<file path="src/rtl/acc_llbit_file.sv">
`default_nettype none
// =============================================================================
// acc_llbit_file: HI/LO accumulator file with MEM/WB read forwarding, plus an
// LLbit link monitor that tracks a granule-aligned link address.
// Revision: 1.0
// =============================================================================
module acc_llbit_file #(
    parameter int NUM_ACC = 4,
    parameter int ADDR_W  = 32,
    parameter int LL_GRAN = 4,
    parameter int SEL_W   = (NUM_ACC > 1) ? $clog2(NUM_ACC) : 1
) (
    input  logic              clk,
    input  logic              rst,
    input  logic [1:0]        wb_hl_wen_i,
    input  logic [SEL_W-1:0]  wb_hl_sel_i,
    input  logic [63:0]       wb_hl_wdata_i,
    input  logic [1:0]        mem_hl_wen_i,
    input  logic [SEL_W-1:0]  mem_hl_sel_i,
    input  logic [63:0]       mem_hl_wdata_i,
    input  logic [SEL_W-1:0]  rd_sel_i,
    output logic [63:0]       rd_data_o,
    input  logic              eret_i,
    input  logic              exc_flush_i,
    input  logic              ll_set_i,
    input  logic [ADDR_W-1:0] ll_addr_i,
    input  logic              sc_done_i,
    input  logic              snoop_wen_i,
    input  logic [ADDR_W-1:0] snoop_addr_i,
    input  logic              mem_llb_wen_i,
    input  logic              mem_llbit_i,
    output logic              llb_rdata_o,
    output logic [ADDR_W-1:0] lladdr_rdata_o
);

    logic [63:0]       acc_q [NUM_ACC];
    logic [63:0]       acc_d [NUM_ACC];
    logic              llbit_q;
    logic              llbit_d;
    logic [ADDR_W-1:0] lladdr_q;
    logic [ADDR_W-1:0] lladdr_d;

    logic [63:0]       w_rd_stored;
    logic              w_snoop_hit;

    // Selects outside 0..NUM_ACC-1 match no entry, so writes drop and reads give 0.
    always_comb begin
        for (int i = 0; i < NUM_ACC; i++) begin
            acc_d[i] = acc_q[i];
            if (wb_hl_sel_i == SEL_W'(i)) begin
                if (wb_hl_wen_i[1]) acc_d[i][63:32] = wb_hl_wdata_i[63:32];
                if (wb_hl_wen_i[0]) acc_d[i][31:0]  = wb_hl_wdata_i[31:0];
            end
        end
    end

    assign w_snoop_hit = snoop_wen_i && llbit_q &&
                         (snoop_addr_i[ADDR_W-1:LL_GRAN] == lladdr_q[ADDR_W-1:LL_GRAN]);

    always_comb begin
        llbit_d  = llbit_q;
        lladdr_d = lladdr_q;
        if (eret_i || exc_flush_i) begin
            llbit_d = 1'b0;
        end else if (ll_set_i) begin
            llbit_d  = 1'b1;
            lladdr_d = ll_addr_i;
        end else if (sc_done_i) begin
            llbit_d = 1'b0;
        end else if (w_snoop_hit) begin
            llbit_d = 1'b0;
        end
    end

    always_ff @(posedge clk) begin
        if (rst) begin
            for (int i = 0; i < NUM_ACC; i++) begin
                acc_q[i] <= '0;
            end
            llbit_q  <= 1'b0;
            lladdr_q <= '0;
        end else begin
            acc_q    <= acc_d;
            llbit_q  <= llbit_d;
            lladdr_q <= lladdr_d;
        end
    end

    // Half-wise forwarding: stored value, overridden by WB, overridden by MEM.
    always_comb begin
        w_rd_stored = '0;
        for (int i = 0; i < NUM_ACC; i++) begin
            if (rd_sel_i == SEL_W'(i)) w_rd_stored = acc_q[i];
        end
        if (rst) w_rd_stored = '0;

        rd_data_o = w_rd_stored;
        if (wb_hl_wen_i[1] && (wb_hl_sel_i == rd_sel_i))
            rd_data_o[63:32] = wb_hl_wdata_i[63:32];
        if (wb_hl_wen_i[0] && (wb_hl_sel_i == rd_sel_i))
            rd_data_o[31:0] = wb_hl_wdata_i[31:0];
        if (mem_hl_wen_i[1] && (mem_hl_sel_i == rd_sel_i))
            rd_data_o[63:32] = mem_hl_wdata_i[63:32];
        if (mem_hl_wen_i[0] && (mem_hl_sel_i == rd_sel_i))
            rd_data_o[31:0] = mem_hl_wdata_i[31:0];
    end

    // Snoop clears are deliberately not forwarded; they appear next cycle.
    always_comb begin
        if (mem_llb_wen_i)              llb_rdata_o = mem_llbit_i;
        else if (rst)                   llb_rdata_o = 1'b0;
        else if (eret_i || exc_flush_i) llb_rdata_o = 1'b0;
        else if (ll_set_i)              llb_rdata_o = 1'b1;
        else if (sc_done_i)             llb_rdata_o = 1'b0;
        else                            llb_rdata_o = llbit_q;
    end

    assign lladdr_rdata_o = rst ? '0 : lladdr_q;

endmodule
`default_nettype wire

</file>
<file path="config.mk">
export PLATFORM = asap7
export DESIGN_NAME = acc_llbit_file
export DESIGN_NICKNAME = d
export VERILOG_FILES = /design/src/rtl/acc_llbit_file.sv
export SDC_FILE = /design/constraint.sdc
export NUM_CORES = 1
export LEC_CHECK = 0
export BUFFER_PORTS_ARGS = -buffer_cell BUFx2_ASAP7_75t_R
export CORE_UTILIZATION = 40
export CORNER = TC
export DETAILED_ROUTE_END_ITERATION = 7
export PLACE_DENSITY = 0.73
export SLEW_MARGIN = 40
export SYNTH_ARGS = -nofsm -noshare
export SYNTH_HDL_FRONTEND = slang
export SYNTH_SLANG_ARGS = --single-unit
</file>
<file path="constraint.sdc">
# times in ps, capacitances in fF
create_clock -name clk -period 770 [get_ports clk]
set_clock_uncertainty 20 [all_clocks]
set_input_delay 154 -clock clk [delete_from_list [all_inputs] [get_ports clk]]
set_output_delay 154 -clock clk [all_outputs]
set_load 3 [all_outputs]
</file>
# After elaboration in Yosys (flattened, before gate mapping)
# Index checks and enable logic that the tools add are counted.
[totals]
inputBits = 211
out_inout_bits = 97
elab_cells = 58
reg_bits = 289
[op_classes]
n_reduce_logical = 20
eq_ne = 9
bitwise_logic = 1
n_mux = 18
[op_table]
columns = ["cell", "n"]
rows = [
  ["$mux 64", 5],
  ["$mux 32", 5],
  ["$eq 28x28->1", 1],
  ["$reduce_and 2->1", 9],
  ["$eq 2x2->1 const B", 4],
  ["$mux 1", 8],
  ["$logic_and 1x1->1", 6],
  ["$eq 2x1->1 const B", 2],
  ["$eq 2x2->1", 2],
  ["$logic_not 2->1", 2],
  ["$reduce_bool 3->1", 1],
  ["$reduce_or 2->1", 1],
  ["$logic_or 1x1->1", 1],
  ["$not 1->1", 1],
]

# Longest topological paths before layout
# Gate-level depths: netlist (run 1).
[depth]
depth_word = 8
ltp_mapped = 8

# Least setup slack after synthesis (run 1)
# OpenSTA, ideal clock, no wires.
[synth_timing]
kind = "input to output"
from = "input port rd_sel_i[1]"
to = "output port rd_data_o[10]"
stages = 8
n_path_buf = 3
setup_slack_ps = 267.8
arrival_ps = 328.2
cell_sequence = "BUFx6f -> BUFx12f -> BUFx12f -> NAND2x1 -> OA211x2 -> AO21x1 -> AO221x1 -> OA21x2"
[synth_between]
elab_chain_cells = 8
elab_cells_between_ends = 15
cone_classes = "eq/ne: 5; mux: 7; reduce/logical: 3"
[synth_lines]
columns = ["item", "line_no", "rtl"]
rows = [
  ["start, declared", "21", "input logic [SEL_W-1:0] rd_sel_i,"],
  ["$logic_not 2->1", "93", "if (rd_sel_i == SEL_W'(i)) w_rd_stored = acc_q[i];"],
  ["$mux 64 (4 in series)", "93", ""],
  ["$mux 64", "95", "if (rst) w_rd_stored = '0;"],
  ["$mux 32", "100", "if (wb_hl_wen_i[0] && (wb_hl_sel_i == rd_sel_i))"],
  ["$mux 32 (*)", "104", "if (mem_hl_wen_i[0] && (mem_hl_sel_i == rd_sel_i))"],
  ["end, declared", "22", "output logic [63:0] rd_data_o,"],
]
# Mark *: on every way between the ends. The rest lies on a longest branch, timed or not.

# Worst setup path in the final report (run 1)
[layout_timing]
from = "input port rd_sel_i[0]"
to = "output port rd_data_o[32]"
[layout_between]
elab_chain_cells = 8
elab_cells_between_ends = 15
cone_classes = "eq/ne: 5; mux: 7; reduce/logical: 3"
[layout_lines]
columns = ["item", "line_no", "rtl"]
rows = [
  ["$logic_not 2->1", "93", ""],
  ["$mux 64 (4 in series)", "93", ""],
  ["$mux 64", "95", ""],
  ["$mux 32", "98", "if (wb_hl_wen_i[1] && (wb_hl_sel_i == rd_sel_i))"],
  ["$mux 32 (*)", "102", "if (mem_hl_wen_i[1] && (mem_hl_sel_i == rd_sel_i))"],
]
# Marks and branches as above.

==> summary.txt, run 1 <==
Status: completed
First-pass GRT wire length: 7970 µm
CP dominant cell by count: BUFx2
Synth top area share: 38.2%
Avg WL per Cell: 2.52 µm
Largest cells by area after synthesis: DFFHQNx1 (38%), OA211x2 (19%), NAND2x1 (12%), AO21x1 (7.6%), AO221x1 (4.2%)
Initial core utilization: 40.6%
Arr. time, crit path: 490 ps
CP bufs+invs: 3
Total overflow reported by the global router: 0
Worst relative slew slack: 47.2%
Setup total negative slack: 0 ps
Core area: 544 µm²
Crit end category: output pin
GRT Util Overall: 9.34%
Final #Nets: 2125
Clk Latency, worst-skew pair: 88 ps
WHS: 62.5 ps
Mapped Cells: 1714
Synth warn: 1
CTS tree: built
Die Ht: 25.5 µm
DR pass1 iterations: 4
Worst Tran Pin Value: 169 ps
CTS buffer count: 17
Reg2reg path depth: 5
RSZ-0062 raised after global routing: no
PwrDens: 4230 nW/µm²
Leakage: 223 nW
Post-synth net total: 1925
IO Port Bufs: 303
Post-CTS Setup Bufs: 0
Flop-to-flop setup slack: 505 ps
Clock Path Buffers: 3
Sequential fraction of the synthesis area: 38.2%
Resize count post-CTS: 0
DRC: 0
Startpoint types: input port
Via Count: 16900
Share of cells above drive strength 1: 43.6%
Worst hold endpoint: acc_q[250]$_SDFFE_PP0P_
Antenna viol nets, final: 0
Worst min-delay path startpoint: acc_q[250]$_SDFFE_PP0P_
Library cells used by synthesis: 26
H-tree depth: 1
Layout Area Growth over Synthesis: 11.8%
Clock transition at path regs: 17 ps
Adder-Cell Fraction of Synth Area: 0%
Vias per cell: 8.07
Initial DRC Count: 427
Mapped cell area: 221 µm²
HP Class: flip-flop to flip-flop
Reg2Reg Capture Point: llbit_q$_SDFFE_PP0P_
Slowest-stage cell, CP: BUFx3
Crit path max fanout: 39
Flops & latches, synth: 289
Final Hold Vio Count: 0
Final setup fails: 0
CP Cell Sequence: BUFx2, BUFx3, XNOR2x2, AND3x2, NOR2x2, AO221x1, OA21x2, BUFx2
Critical path type: input port to output pin
FF-to-FF Start: lladdr_q[28]$_SDFFE_PP0P_
Number of antenna diodes: 0
Vias in the first global route: 15300
Clock period minus worst slack: 664 ps
XOR/XNOR Fraction of Synth Area: 2.33%
Main combinational cell family by area after synthesis: compound AO/OA/AOI/OAI gates
Mean Syn Cell Area: 0.129 µm²
Post-synthesis compound-gate area fraction: 33.5%
Number of clock sinks: 289
Final period util: 86.2%
CP max stage delay: 65 ps
Max-slew violation count: 0
Crit path required time: 596 ps
Die width: 25.5 µm
# hold bufs at CTS: 0
Rows: 86
Post-synthesis simple-gate area fraction: 16.6%
Final WL: 5270 µm
Final RePlAce weighted congestion: 0.565
Area leader, netlist: DFFHQNx1
Fmax: 1.51 GHz
Hpwl dp: 3410 µm
Largest net degree at the start of global routing: 145
Peak VDD IR: 0.00163 V
Clock root buffer: BUFx8
Top-Level Pins: 308
Max-capacitance violation count: 0
Hold path depth: 2
Full die area: 650 µm²
Delay-heaviest family, CP: buffers and inverters
-- worst reg2reg max path: cells and delay by family, from the launching register on --
family / cells / stage delay (ps)
AO/OA/AOI/OAI: 1 / 11
flip-flops: 1 / 68
XOR/XNOR: 1 / 42
AND/OR/NAND/NOR: 3 / 121
-- cell usage in the layout (no fill, tap or decap) --
cell / n
AO21x1: 193
AND2x2: 3
INVx5: 1
AND3x2: 2
DFFHQNx1: 289
AND4x1: 4
BUFx4f: 12
INVx3: 3
BUFx10: 2
BUFx8: 4
AND5x1: 4
OA211x2: 352
OA21x2: 65
NAND2x1: 292
BUFx6f: 17
AO221x1: 64
NAND2x2: 2
XNOR2x2: 3
INVx4: 1
AND3x1: 2
BUFx3: 15
OR4x1: 1
XOR2x2: 28
XNOR2x1: 1
BUFx12: 1
BUFx24: 4
NOR2x2: 2
BUFx2: 305
INVx1: 132
BUFx16f: 16
OR3x1: 5
NOR2x1: 98
AOI21x1: 1
-- metal layers --
| metal | vias to the layer above | track usage, % | routed length (µm) |
|---|---|---|---|
| M1 | 6431 | - | - |
| M2 | 9157 | 21.7 | 1950 |
| M3 | 1150 | 18.5 | 2480 |
| M4 | 187 | 3.16 | 649 |
| M5 | 0 | 2.15 | 193 |
| M6 | 0 | 0 | 0 |
| M7 | - | 0 | 0 |
-- flip-flops by register name (all words and copies together), names as in the netlist --
signal,flops
llbit_q,1
acc_q,256
lladdr_q,32
-- Yosys cell counts --
cell type  number
BUFx2         117
AND2x2          3
AND3x1          2
OR4x1           1
NOR2x2          2
NOR2x1         98
BUFx4f          4
AND3x2          2
OA21x2         65
AND4x1          4
AO21x1        193
AO221x1        64
BUFx6f         10
NAND2x1       292
AOI21x1         1
XNOR2x2         3
BUFx3          32
NAND2x2         2
OA211x2       352
XNOR2x1         1
DFFHQNx1      289
INVx1         134
AND5x1          4
OR3x1           5
BUFx12f         6
XOR2x2         28
-- where the power goes --
group          leakage, nW  switching, mW  total (mW)  internal [mW]
clock network         9.93          0.156       0.328          0.172
logic                  148          0.109       0.227          0.118
registers             64.5         0.0167       0.491          0.474
-- kinds of logic after synthesis --
family,count (synthesis)
and+or+nand+nor,415
buffers and inverters,303
AOI/OAI and AO/OA,675
DFF,289
xor gates and xnor gates,32
-- worst max-delay path by stage --
| stage | startpoint | endpoint | slack [ps] | cells past startpoint |
|---|---|---|---|---|
| final | rd_sel_i[0] | rd_data_o[32] | 106 | 8 |
| after detailed placement | rd_sel_i[0] | rd_data_o[32] | 104 | 8 |
| after global placement | rd_sel_i[0] | rd_data_o[32] | 108 | 8 |
| after CTS | rd_sel_i[0] | rd_data_o[32] | 104 | 8 |
| after floorplan | rd_sel_i[1] | rd_data_o[10] | 268 | 8 |
| after global routing | rd_sel_i[0] | rd_data_o[32] | 94 | 8 |
-- through the flow --
stage | instance area (µm²) | setup WS [ps] | std cells | util (%) | total power, mW
after detailed placement | 238 | 104 | 2060 | 43.8 | 0.730
after global routing | 247 | 93.8 | 2096 | 45.4 | 1.07
after floorplan | 221 | 268 | 1714 | - | 0.679
after global placement | 236 | 108 | 2043 | 43.3 | 0.725
final | 247 | 106 | 2096 | 45.4 | 1.05
after CTS | 245 | 104 | 2089 | 45.0 | 1.05
-- area by class of cell --
cell class	count	area, µm²
clock buffer	26	6.34
tap	172	5.02
fill	2565	297
multi-input combinational	1122	116
inverter	134	5.93
clock inverter	3	0.248
sequential	289	84.3
timing repair buffer	350	29.3
No activity file was read; power rests on OpenSTA's default activity.
==> run 2, diff against run 1 <==
==> constraint.sdc (replaced) <==
# times in ps, capacitances in fF
create_clock -name clk -period 770 [get_ports clk]
set_clock_uncertainty 20 [all_clocks]
set_input_delay 115.5 -clock clk [delete_from_list [all_inputs] [get_ports clk]]
set_output_delay 115.5 -clock clk [all_outputs]
set_load 3 [all_outputs]
==> summary.txt, run 2 (synthesis results as in run 1) <==
Largest net degree at the start of global routing: 124
H-tree depth: 1
PwrDens: 4210 nW/µm²
Startpoint types: input port
Avg WL per Cell: 2.53 µm
Flop-to-flop setup slack: 508 ps
Final WL: 5300 µm
NetSw: 0.281 mW
Reg power frac: 47.2%
Internal: 0.760 mW
Hpwl dp: 3390 µm
Final period util: 82.6%
Number of clock sinks: 289
Design area: 248 µm²
Fillers: 2548
PnR worst setup slack: 134 ps
Die width: 25.5 µm
Register with the most flip-flops: acc_q
Fmax: 1.57 GHz
Placed Area: 239 µm²
Initial core utilization: 40.6%
Share of cells above drive strength 1: 43.5%
HP Class: input port to flip-flop
Routed M2 length: 1960 µm
Comb power frac: 21.9%
Worst Setup EP: rd_data_o[32]
DRC: 0
CP Depth: 7
Pre-CTS setup slack: 132 ps
M3 WL: 2460 µm
Reg2Reg Capture Point: llbit_q$_SDFFE_PP0P_
Via Count: 17000
Vias in the first global route: 15500
Post-CTS Setup Bufs: 0
Flip-flop count of the largest register after layout: 256
DR pass1 iterations: 4
RSZ-0062 raised after global routing: no
CTS tree: built
Final setup fails: 0
Dpl cells: 2060
CP bufs+invs: 2
Crit end category: output pin
Setup total negative slack: 0 ps
CP dominant cell by count: BUFx2
# hold bufs at CTS: 0
Core area: 544 µm²
Arr. time, crit path: 501 ps
Resize count post-CTS: 0
Top-Level Pins: 308
FF-to-FF Start: lladdr_q[28]$_SDFFE_PP0P_
Clock transition at path regs: 17 ps
Number of antenna diodes: 0
Delay-heaviest family, CP: simple AND/OR/NAND/NOR gates
Worst relative slew slack: 33.3%
Die Ht: 25.5 µm
Final RePlAce weighted congestion: 0.568
Critical path type: input port to output pin
CTS buffer count: 17
WHS: 38.6 ps
Clk Latency, worst-skew pair: 86 ps
Clock Power Share: 30.9%
Slowest-stage cell, CP: NOR2x2
Status: completed
Total overflow reported by the global router: 0
Crit path from: rd_sel_i[0]
Clock Path Buffers: 3
Clock period minus worst slack: 636 ps
Full die area: 650 µm²
Rows: 86
Peak VDD IR: 0.00160 V
Final #Nets: 2126
Most common cell after layout, fill and taps aside: OA211x2
Reg2reg path depth: 5
Worst Tran Pin Value: 214 ps
Routed wl M4: 694 µm
Crit path max fanout: 33
Biggest regs: acc_q: 256 flops, lladdr_q: 32 flops, llbit_q: 1 flops
Sw Share: 27.0%
Layout Area Growth over Synthesis: 12.1%
Leakage: 224 nW
Max-slew violation count: 0
CP Cell Sequence: BUFx2, XNOR2x2, AND3x2, NOR2x2, AO221x1, OA21x2, BUFx2
Final Hold Vio Count: 0
Vias per cell: 8.11
First-pass GRT wire length: 8080 µm
Max-capacitance violation count: 0
Clock root buffer: BUFx8
IO Port Bufs: 303
Crit path required time: 635 ps
GRT Util Overall: 9.48%
Initial DRC Count: 377
Antenna viol nets, final: 0
CP max stage delay: 87 ps
Commonest cells after routing, fill and taps aside: OA211x2 (352), BUFx2 (307), NAND2x1 (292)
Post-route insts no fill: 2095
==> run 2: changes by cell type in the layout (fill, tap and decap cells not counted), moves of 2 or more <==
cell     delta
BUFx4f      -7
INVx3       -2
BUFx3       +6
BUFx12f     +2
BUFx6f      -8
BUFx12      +3
BUFx2       +2
BUFx16f     +2
==> run 2: area by class of cell <==
type / instances / area [µm²] / share of cell area (%)
multi-input combinational: 1122 / 116 / 46.8
sequential: 289 / 84.3 / 34.0
timing repair buffer: 351 / 30.1 / 12.1
clock buffer: 25 / 6.14 / 2.48
inverter: 134 / 5.92 / 2.39
tap: 172 / 5.02 / 2.03
clock inverter: 2 / 0.190 / 0.0766
==> run 2: worst register-to-register path, delay by kind of cell (launching register included) <==
kind | cells | stage delay [ps]
simple gates | 3 | 120
flops | 1 | 67
xor+xnor | 1 | 41
compound gates | 1 | 11
==> run 2: worst min path at each step <==
stage                           endpoint                     from  depth (start not counted)  slack [ps]
3_3_place_gp     acc_q[230]$_SDFFE_PP0P_  acc_q[230]$_SDFFE_PP0P_                          2          62
3_5_place_dp     acc_q[234]$_SDFFE_PP0P_  acc_q[234]$_SDFFE_PP0P_                          2          62
2_1_floorplan    acc_q[192]$_SDFFE_PP0P_  acc_q[192]$_SDFFE_PP0P_                          2          61
6_report        lladdr_q[0]$_SDFFE_PP0P_             ll_addr_i[0]                          2          39
4_1_cts             llbit_q$_SDFFE_PP0P_                   eret_i                          3          35
5_1_grt        lladdr_q[14]$_SDFFE_PP0P_            ll_addr_i[14]                          2          34
==> run 2: layer usage <==
metal	global-route usage [%]	vias to the layer above	share of wire (%)
M1	-	6431	-
M2	21.8	9176	37
M3	18.7	1186	46
M4	3.60	197	13
M5	2.12	0	3.6
M6	0	0	0
M7	0	-	0
==> run 2: stage by stage <==
step,util (%),total power [mW]
2_1_floorplan,-,0.679
3_3_place_gp,43.3,0.726
3_5_place_dp,44.0,0.731
4_1_cts,45.1,1.04
5_1_grt,45.5,1.07
6_report,45.5,1.04
==> run 2: power by group through the flow <==
stage          clock (mW)  sequential (mW)  combinational [mW]
2_1_floorplan           0            0.505               0.174
3_3_place_gp            0            0.506               0.219
3_5_place_dp            0            0.507               0.224
4_1_cts             0.325            0.493               0.225
5_1_grt             0.337            0.492               0.238
6_report            0.322            0.491               0.228
==> run 3, diff against run 2 <==
==> constraint.sdc (replaced) <==
# times in ps, capacitances in fF
create_clock -name clk -period 625 [get_ports clk]
set_clock_uncertainty 20 [all_clocks]
set_input_delay 93.75 -clock clk [delete_from_list [all_inputs] [get_ports clk]]
set_output_delay 93.75 -clock clk [all_outputs]
set_load 3 [all_outputs]
==> summary.txt, run 3 (synthesis results as in run 1) <==
Max-capacitance violation count: 0
Initial core utilization: 40.6%
Flop-to-flop setup slack: 363 ps
Die Ht: 25.5 µm
Arr. time, crit path: 406 ps
CP max stage delay: 51 ps
Number of clock sinks: 289
Share of cells above drive strength 1: 43.3%
Biggest regs: acc_q: 256 flops, lladdr_q: 32 flops, llbit_q: 1 flops
Final period util: 83.2%
Crit path required time: 511 ps
PwrDens: 5230 nW/µm²
CP Cell Sequence: BUFx2, BUFx3, XNOR2x2, AND2x2, NAND2x1, BUFx4f, BUFx4f, OA21x2, BUFx2
Max-slew violation count: 0
Resize count post-CTS: 0
Peak VDD IR: 0.00205 V
DRC: 0
Delay-heaviest family, CP: buffers and inverters
IO Port Bufs: 303
Post-CTS Setup Bufs: 0
Layout Area Growth over Synthesis: 11.2%
Most common cell after layout, fill and taps aside: OA211x2
Antenna viol nets, final: 0
NetSw: 0.344 mW
Total overflow reported by the global router: 0
PnR worst setup slack: 105 ps
Worst relative slew slack: 28.3%
Final #Nets: 2119
Register with the most flip-flops: acc_q
Clock period minus worst slack: 520 ps
Crit path max fanout: 24
CP bufs+invs: 5
# hold bufs at CTS: 0
Fin util: 45.1%
Clk Latency, worst-skew pair: 86 ps
Flip-flop count of the largest register after layout: 256
Sw Share: 26.8%
RSZ-0062 raised after global routing: no
Setup total negative slack: 0 ps
Dpl cells: 2061
GRT Util Overall: 9.53%
Vias per cell: 8.17
Hpwl dp: 3370 µm
Clock Path Buffers: 3
Startpoint types: input port
Slowest-stage cell, CP: XNOR2x2
Avg WL per Cell: 2.55 µm
Core area: 544 µm²
Design area: 246 µm²
H-tree depth: 1
Initial DRC Count: 474
Pre-CTS setup slack: 105 ps
Via Count: 17100
Die width: 25.5 µm
Status: completed
Final WL: 5330 µm
CTS tree: built
Placed Area: 239 µm²
Crit end category: output pin
Commonest cells after routing, fill and taps aside: OA211x2 (352), BUFx2 (306), NAND2x1 (292)
Final setup fails: 0
Critical path type: input port to output pin
Rows: 86
Post-route insts no fill: 2087
Clock transition at path regs: 18 ps
Final Hold Vio Count: 0
First-pass GRT wire length: 8130 µm
Worst Tran Pin Value: 229 ps
Full die area: 650 µm²
Vias in the first global route: 15700
Number of antenna diodes: 0
Final RePlAce weighted congestion: 0.571
Clock root buffer: BUFx8
HP Class: input port to flip-flop
CTS buffer count: 17
Top-Level Pins: 308
Comb power frac: 21.7%
Fmax: 1.92 GHz
Fillers: 2574
Largest net degree at the start of global routing: 109
Internal: 0.941 mW
Leakage: 220 nW
Reg power frac: 47.2%
DR pass1 iterations: 4
Clock Power Share: 31.2%
run 3: cell types whose count changed in the layout (fill, tap and decap cells not counted), moves of 2 or more:
| cell | previous run | this run |
|---|---|---|
| BUFx12f | 2 | 0 |
| BUFx10 | 2 | 4 |
| BUFx16f | 18 | 16 |
| BUFx12 | 4 | 0 |
| BUFx6f | 9 | 14 |
| BUFx3 | 21 | 17 |
run 3: path summary, 6_finish.rpt:
path,to,cells after the start,startpoint
max reg2reg,llbit_q$_SDFFE_PP0P_,5,lladdr_q[28]$_SDFFE_PP0P_
max,rd_data_o[7],9,rd_sel_i[0]
min,lladdr_q[9]$_SDFFE_PP0P_,2,ll_addr_i[9]
min reg2reg,acc_q[250]$_SDFFE_PP0P_,2,acc_q[250]$_SDFFE_PP0P_
run 3: stage by stage:
stage,hold slack (ps),power [mW]
2_1_floorplan,61.1,0.836
3_3_place_gp,62.3,0.895
3_5_place_dp,62.1,0.901
4_1_cts,12.5,1.29
5_1_grt,12.0,1.32
6_report,18.1,1.29
run 3: cell type report:
class                   instances  area (µm²)  share of cell area [%]
multi-input cells            1122         116                    47.2
flip-flops and latches        289        84.3                    34.3
repair buffers                344        28.1                    11.4
clock buffers                  26        6.39                    2.60
inverters                     134        5.92                    2.41
well taps                     172        5.02                    2.04
run 3: worst reg2reg max path: cells and delay by family, from the launching register on:
family | cells | stage delay (ps)
AO/OA/AOI/OAI | 1 | 11
XOR/XNOR | 1 | 42
AND/OR/NAND/NOR | 3 | 118
flip-flops | 1 | 68
run 3: power by group through the flow:
stage | Combinational, mW | Sequential, mW | Clock, mW
after detailed placement | 0.277 | 0.624 | 0
after global placement | 0.271 | 0.624 | 0
after global routing | 0.291 | 0.607 | 0.418
after CTS | 0.278 | 0.607 | 0.403
after floorplan | 0.214 | 0.622 | 0
final | 0.279 | 0.606 | 0.401
run 3: per-layer routing:
| metal | up-vias | wire length, µm | GRT usage [%] |
|---|---|---|---|
| M7 | - | 0 | 0 |
| M6 | 0 | 0 | 0 |
| M5 | 2 | 183 | 2.05 |
| M4 | 195 | 687 | 3.41 |
| M3 | 1156 | 2490 | 18.8 |
| M2 | 9282 | 1970 | 22.2 |
| M1 | 6416 | - | - |
